--- config.mk ---
export PLATFORM = ihp-sg13g2
export DESIGN_NAME = pump_seq_ctrl
export DESIGN_NICKNAME = d
export VERILOG_FILES = /design/src/rtl/pump_seq_ctrl.sv
export SDC_FILE = /design/constraint.sdc
export NUM_CORES = 1
export LEC_CHECK = 0
export CORE_ASPECT_RATIO = 1.4
export CORE_MARGIN = 20
export CORE_UTILIZATION = 59
export DETAILED_ROUTE_END_ITERATION = 7
export DONT_BUFFER_PORTS = 1
export GPL_TIMING_DRIVEN = 0
export PLACE_DENSITY = 0.77
export SYNTH_ARGS = -nofsm -noshare
export SYNTH_HDL_FRONTEND = slang
export SYNTH_SLANG_ARGS = --single-unit
--- constraint.sdc ---
create_clock -name clk -period 4.2 [get_ports clk]
set_clock_uncertainty 0.1 [all_clocks]
set_input_delay 1.05 -clock clk [delete_from_list [all_inputs] [get_ports clk]]
set_output_delay 1.05 -clock clk [all_outputs]
set_load 0.01 [all_outputs]
--- src/rtl/pump_seq_ctrl.sv ---
// Six-phase pneumatic sequencer for a three-chamber peristaltic pump.
// Drives valve1/dc/valve2 air lines for a counted or continuous run.
module pump_seq_ctrl #(
  parameter int PHASE_W  = 16,
  parameter int STROKE_W = 8
) (
  input  logic                clk,
  input  logic                rst,
  input  logic                start,
  input  logic                stop,
  input  logic                dir,
  input  logic [PHASE_W-1:0]  phase_len,
  input  logic [STROKE_W-1:0] strokes,
  output logic                air_valve1,
  output logic                air_dc,
  output logic                air_valve2,
  output logic                busy,
  output logic                done,
  output logic [STROKE_W-1:0] stroke_count
);

  typedef enum logic {
    IDLE,
    RUN
  } state_t;

  state_t              state;
  logic [2:0]          phase;
  logic [PHASE_W-1:0]  timer;
  logic [PHASE_W-1:0]  len_q;
  logic [STROKE_W-1:0] strokes_q;
  logic                dir_q;
  logic                stop_pend;
  logic [2:0]          air_q;

  logic [STROKE_W-1:0] cnt_nxt;
  logic                phase_end;
  logic                end_run;

  // Reverse direction swaps the two valve lines.
  function automatic logic [2:0] pat(
    input logic [2:0] ph,
    input logic       d
  );
    logic [2:0] p;
    case (ph)
      3'd0:    p = 3'b100;
      3'd1:    p = 3'b110;
      3'd2:    p = 3'b010;
      3'd3:    p = 3'b011;
      3'd4:    p = 3'b001;
      default: p = 3'b101;
    endcase
    return d ? {p[0], p[1], p[2]} : p;
  endfunction

  always_comb begin
    cnt_nxt   = (&stroke_count) ? stroke_count
                                : stroke_count + 1'b1;
    phase_end = (timer == len_q - PHASE_W'(1));
    end_run   = ((strokes_q != '0) && (cnt_nxt == strokes_q))
                || stop_pend || stop;
  end

  always_ff @(posedge clk or posedge rst) begin
    if (rst) begin
      state        <= IDLE;
      phase        <= '0;
      timer        <= '0;
      len_q        <= PHASE_W'(1);
      strokes_q    <= '0;
      dir_q        <= 1'b0;
      stop_pend    <= 1'b0;
      air_q        <= '0;
      busy         <= 1'b0;
      done         <= 1'b0;
      stroke_count <= '0;
    end else begin
      done <= 1'b0;
      case (state)
        IDLE: begin
          if (start) begin
            state        <= RUN;
            dir_q        <= dir;
            len_q        <= (phase_len == '0) ? PHASE_W'(1)
                                              : phase_len;
            strokes_q    <= strokes;
            stop_pend    <= 1'b0;
            stroke_count <= '0;
            phase        <= '0;
            timer        <= '0;
            busy         <= 1'b1;
            air_q        <= pat(3'd0, dir);
          end
        end
        default: begin
          if (stop)
            stop_pend <= 1'b1;
          if (!phase_end) begin
            timer <= timer + 1'b1;
          end else begin
            timer <= '0;
            if (phase != 3'd5) begin
              phase <= phase + 1'b1;
              air_q <= pat(phase + 1'b1, dir_q);
            end else begin
              stroke_count <= cnt_nxt;
              phase        <= '0;
              if (end_run) begin
                state <= IDLE;
                busy  <= 1'b0;
                done  <= 1'b1;
                air_q <= '0;
              end else begin
                air_q <= pat(3'd0, dir_q);
              end
            end
          end
        end
      endcase
    end
  end

  assign air_valve1 = air_q[2];
  assign air_dc     = air_q[1];
  assign air_valve2 = air_q[0];

endmodule
### Yosys cells after proc, flatten, opt, wreduce, memory -nomap -nowiden

Cells that the tools add are included.

| word-level totals | value |
|---|---|
| bits in registers | 59 |

| operators by class | value |
|---|---|
| add/sub/neg operators | 4 |
| multiplexer cells | 39 |
| reductions and logical operators | 13 |
| bitwise logic cells | 1 |
| equal/unequal tests | 11 |

Operator list:

| cell | number |
|---|---|
| $mux 16 | 4 |
| $mux 8 | 5 |
| $mux 3 | 12 |
| $mux 1 | 17 |
| $add 16x1->16 const B | 1 |
| $eq 16x16->1 | 1 |
| $logic_not 16->1 | 1 |
| $sub 16x1->16 const B | 1 |
| $pmux 3 s5 | 1 |
| $add 8x1->8 const B | 1 |
| $eq 8x8->1 | 1 |
| $reduce_and 8->1 | 1 |
| $reduce_bool 8->1 | 1 |
| $eq 3x2->1 const B | 2 |
| $reduce_and 2->1 | 3 |
| $ne 2x1->1 const B | 2 |
| $ne 2x2->1 const B | 2 |
| $reduce_and 4->1 | 1 |
| $add 3x1->3 const B | 1 |
| $eq 3x1->1 const B | 1 |
| $eq 3x3->1 const B | 1 |
| $logic_not 3->1 | 1 |
| $ne 3x3->1 const B | 1 |
| $reduce_and 3->1 | 1 |
| other kinds (4) | 5 |

### Longest topological paths before layout

| depth | value |
|---|---|
| depth in word-level cells | 10 |
| mapped depth | 11 |

### Worst setup path after synthesis

Ideal clock, no wire load.

| path | value |
|---|---|
| kind | input to register |
| from | input port start |
| to | register dir_q |
| data required time | 3.978 ns |
| library setup time | 0.122 ns |
| path slack | 2.282 ns |
| arrival time | 1.696 ns |
| stages | 4 |
| cell sequence | nor2b_1 buf_1 buf_1 mux2_1 |

| on the way | value |
|---|---|
| longest elaborated chain between the ends | 1 |

RTL lines:

| item | RTL line | text |
|---|---|---|
| start: declaration | 9 | `input logic start,` |
| $reduce_and 2->1 (no line) | - |  |
| end signal: assignment | 84 | `dir_q <= dir;` |
| end: declaration | 32 | `logic dir_q;` |

No other way between the ends.
A chain may end at the register's enable or synchronous reset.

### Worst setup path after layout

| path | value |
|---|---|
| from | register len_q[1] |
| to | register timer[1] |

| on the way | value |
|---|---|
| longest elaborated chain between the ends | 4 |

RTL lines:

| item | RTL line | text |
|---|---|---|
| start: declaration | 30 | `logic [PHASE_W-1:0] len_q;` |
| start signal: assignment | 85 | `len_q <= (phase_len == '0) ? PHASE_W'(1)` |
| $sub 16x1->16 | 60 | `phase_end = (timer == len_q - PHASE_W'(1));` |
| $eq 16x16->1 | 60 |  |
| $mux 16 | 99 | `if (!phase_end) begin` |
| $mux 16 | 80 | `case (state)` |
| end signal: assignment | 100 | `timer <= timer + 1'b1;` |
| end: declaration | 29 | `logic [PHASE_W-1:0] timer;` |

No other way between the ends.

==> qor.json <==
{
  "ys_warn_count": {"value": 1},
  "postRouteAntennaNets": {"value": 0},
  "taps": {"value": 0},
  "via_count": {"value": 3180},
  "drt_pre_antenna_iters": {"value": 4},
  "pins_over_their_fanout_limit": {"value": 1},
  "fp.dieArea": {"value": 21700, "unit": "um^2"},
  "cp-end-kind": {"value": "register"},
  "setup_viol": {"value": 0},
  "syn_area_per_cell": {"value": 15.9, "unit": "um^2"},
  "pwr_density_cell": {"value": 220, "unit": "nW/um^2"},
  "fin_area": {"value": 7350, "unit": "um^2"},
  "ctsRootBufferMaster": {"value": "sg13g2_buf_4"},
  "via_count_of_the_first_global_routing_pass": {"value": 3052},
  "gp_congestion": {"value": 0.513},
  "drv_slew": {"value": 0},
  "cts_num_sinks": {"value": 59},
  "post-synth-top-area-fraction": {"value": 42.8, "unit": "%"},
  "post-route-period-util": {"value": 54.0, "unit": "%"},
  "layout_commonest_cell": {"value": "sg13g2_dfrbpq_1"},
  "globalRoute.totalOverflow": {"value": 0},
  "rrSetupSlack": {"value": 1.93, "unit": "ns"},
  "ctsLongestPathBuffers": {"value": 2},
  "post-synth-top-area-cell": {"value": "sg13g2_dfrbpq_1"},
  "final-hold-violation-count": {"value": 0},
  "yosysUniqueCellTypes": {"value": 36},
  "worst-path-buf-inv": {"value": 4},
  "worstSkewPairLatency": {"value": 0.33, "unit": "ns"},
  "routed_len_inst": {"value": 27.5, "unit": "um"},
  "synth_top_flop_cell": {"value": "sg13g2_dfrbpq_1"},
  "cp_data_arrival_time": {"value": 2.37, "unit": "ns"},
  "crit_family": {"value": "simple AND/OR/NAND/NOR gates"},
  "std_cell_rows": {"value": 32},
  "path_class": {"value": "reg2reg"},
  "timing.critical_path.slowest_cell_delay": {"value": 0.30, "unit": "ns"},
  "detail_route.wirelength": {"value": 12900, "unit": "um"},
  "fmaxAchievable": {"value": 441, "unit": "MHz"},
  "core_area": {"value": 10900, "unit": "um^2"},
  "hold_class": {"value": "reg2reg"},
  "number_of_diodes_added_for_antenna_fixing": {"value": 0},
  "design.final.nets": {"value": 496},
  "post_cts_setup_buffers": {"value": 0},
  "tot_gr_track_use": {"value": 8.59, "unit": "%"},
  "antenna_found_initial": {"value": 0},
  "ioPinCount": {"value": 42},
  "syn_nets": {"value": 453},
  "seq_total_area_yosys": {"value": 42.8, "unit": "%"},
  "slew_of_the_pin_with_the_lowest_slew_margin": {"value": 0.329, "unit": "ns"},
  "crit_required": {"value": 4.30, "unit": "ns"},
  "post_route_cells_drive_above_1_share": {"value": 8.30, "unit": "%"},
  "rsz0062_at_grt": {"value": "no"},
  "cts-buffers-inserted": {"value": 17},
  "status": {"value": "finished with violations"},
  "initial_core_util": {"value": 61.9, "unit": "%"},
  "initialDrtViolationCount": {"value": 236},
  "crit_path_start_kind": {"value": "register"},
  "route.detailed.drc": {"value": 0},
  "final.setup.tns": {"value": 0, "unit": "ns"},
  "postSynthCellCount": {"value": 424},
  "synth_area_leaders": {"value": "sg13g2_dfrbpq_1 43%, sg13g2_mux2_1 8.6%, sg13g2_a21oi_1 4.3%"},
  "dp_hpwl": {"value": 9950, "unit": "um"},
  "critical_path.cell_chain": {"value": "nand2b_2 > buf_8 > nor3_2 > and4_1 > mux2_1 > a221oi_1 > a21oi_1 > buf_4 > buf_8 > buf_1 > nand2b_1 > a21oi_1"},
  "clk_pin_slew": {"value": 0.03, "unit": "ns"},
  "crit_slowest_cell": {"value": "sg13g2_a221oi_1"},
  "port_buffers": {"value": 0},
  "die-height": {"value": 167, "unit": "um"},
  "failed_checks": {"value": "max-fanout violations"},
  "timing.final.crit_period": {"value": 2.27, "unit": "ns"},
  "via_per_inst": {"value": 6.77},
  "cts_tree": {"value": "done"},
  "htree_num_levels": {"value": 4},
  "mostFrequentLayoutCells": {"value": "59 x sg13g2_dfrbpq_1, 46 x sg13g2_buf_1, 32 x sg13g2_mux2_1, 32 x sg13g2_a21oi_1, 30 x sg13g2_nor2_1"},
  "synth_area": {"value": 6760, "unit": "um^2"},
  "ctsHoldBuffers": {"value": 0},
  "vdd_ir_drop_max": {"value": 1.85, "unit": "mV"},
  "placement.cell_area": {"value": 6930, "unit": "um^2"},
  "maxSlewHeadroom": {"value": 86.9, "unit": "%"},
  "cellLeakagePower": {"value": 263, "unit": "nW"},
  "critPathMaxFanout": {"value": 8},
  "yosys_register_bits": {"value": 59},
  "grt_pass1_wl": {"value": 20600, "unit": "um"},
  "die_w": {"value": 130, "unit": "um"},
  "syn2layout_area_growth": {"value": 8.78, "unit": "%"},
  "cts_repair_resize_count": {"value": 0},
  "maximum_number_of_pins_on_one_net_before_global_route_repair": {"value": 17},
  "maxCapViolations": {"value": 0}
}
cell usage after synthesis (2+ instances only):
cell / count
sg13g2_buf_2: 2
sg13g2_nand3_1: 12
sg13g2_xnor2_1: 12
sg13g2_buf_1: 22
sg13g2_nor4_2: 4
sg13g2_xor2_1: 7
sg13g2_nor2b_1: 14
sg13g2_a21o_1: 14
sg13g2_nand2b_1: 11
sg13g2_a22oi_1: 3
sg13g2_nor4_1: 9
sg13g2_nand2_1: 27
sg13g2_and2_1: 14
sg13g2_nand4_1: 8
sg13g2_and3_1: 7
sg13g2_nand2_2: 2
sg13g2_a221oi_1: 11
sg13g2_or2_1: 8
sg13g2_a21oi_1: 32
sg13g2_and4_1: 5
sg13g2_nor3_1: 8
sg13g2_buf_4: 5
sg13g2_mux2_1: 32
sg13g2_o21ai_1: 28
sg13g2_nor2_1: 30
sg13g2_dfrbpq_1: 59
sg13g2_nand3b_1: 4
sg13g2_inv_1: 23
sg13g2_buf_8: 4
stage by stage:
stage	util [%]	setup WS (ns)	std cells	power [W]	hold WS [ns]
floorplan	-	1.81	424	0.00111	0.160
global placement	61.9	1.45	424	0.00115	0.172
detailed placement	63.5	1.85	448	0.00116	0.179
CTS	67.3	1.92	470	0.00162	0.187
global route	67.3	1.72	470	0.00168	0.209
finish	67.3	1.93	470	0.00161	0.189
path summary, 6_finish.rpt:
| check | start | to | cells past startpoint |
|---|---|---|---|
| worst max-delay path | len_q[1]$_DFFE_PP0P_ | timer[1]$_DFFE_PP0P_ | 12 |
| worst min-delay path | stop_pend$_DFFE_PP0P_ | stop_pend$_DFFE_PP0P_ | 2 |
| min in group asynchronous | rst | phase[1]$_DFFE_PP0P_ | 2 |
| worst min register to register | stop_pend$_DFFE_PP0P_ | stop_pend$_DFFE_PP0P_ | 2 |
| worst max register to register | len_q[1]$_DFFE_PP0P_ | timer[1]$_DFFE_PP0P_ | 12 |
| max in group asynchronous | rst | air_q[1]$_DFFE_PP0P_ | 3 |
per-layer routing:
metal | wire, um | track usage [%]
Metal2 | 7140 | 24.8
Metal4 | 820 | 0.216
Metal5 | 56 | 0
Metal3 | 4890 | 11.2
area by class of cell:
| class | instances | area (um^2) |
|---|---|---|
| Fill cell | 540 | 3570 |
| Inverter | 23 | 125 |
| Sequential cell | 59 | 2890 |
| Clock inverter | 5 | 27.2 |
| Clock buffer | 17 | 392 |
| Multi-Input combinational cell | 309 | 3390 |
| Buffer | 33 | 345 |
| Timing Repair Buffer | 24 | 174 |
state kept, by name, summed over array words and instances, names as in the netlist:
| register | count |
|---|---|
| air_q | 3 |
| busy | 1 |
| dir_q | 1 |
| done | 1 |
| len_q | 16 |
| phase | 3 |
| state | 1 |
| stop_pend | 1 |
| stroke_count | 8 |
| strokes_q | 8 |
| timer | 16 |
power by group:
part / switching, W / internal, W
combinational: 0.000127 / 0.000130
sequential: 0.0000468 / 0.000857
clock: 0.000163 / 0.000290
logic make-up (layout without fill, tap and decap cells):
family,count (synthesis),after routing,share of synthesized area [%]
AOI/OAI and AO/OA,89,89,13.8
xor gates and xnor gates,19,19,4.08
buffers and inverters,56,102,6.96
DFF,59,59,42.8
muxes,32,32,8.60
and+or+nand+nor,169,169,23.8
worst min-delay path, stage by stage, from the launching register on:
cell and delay (ns):
sg13g2_dfrbpq_1 0.18, sg13g2_a21oi_1 0.05, sg13g2_nor2_1 0.03
No activity file was read; power rests on OpenSTA's default activity.
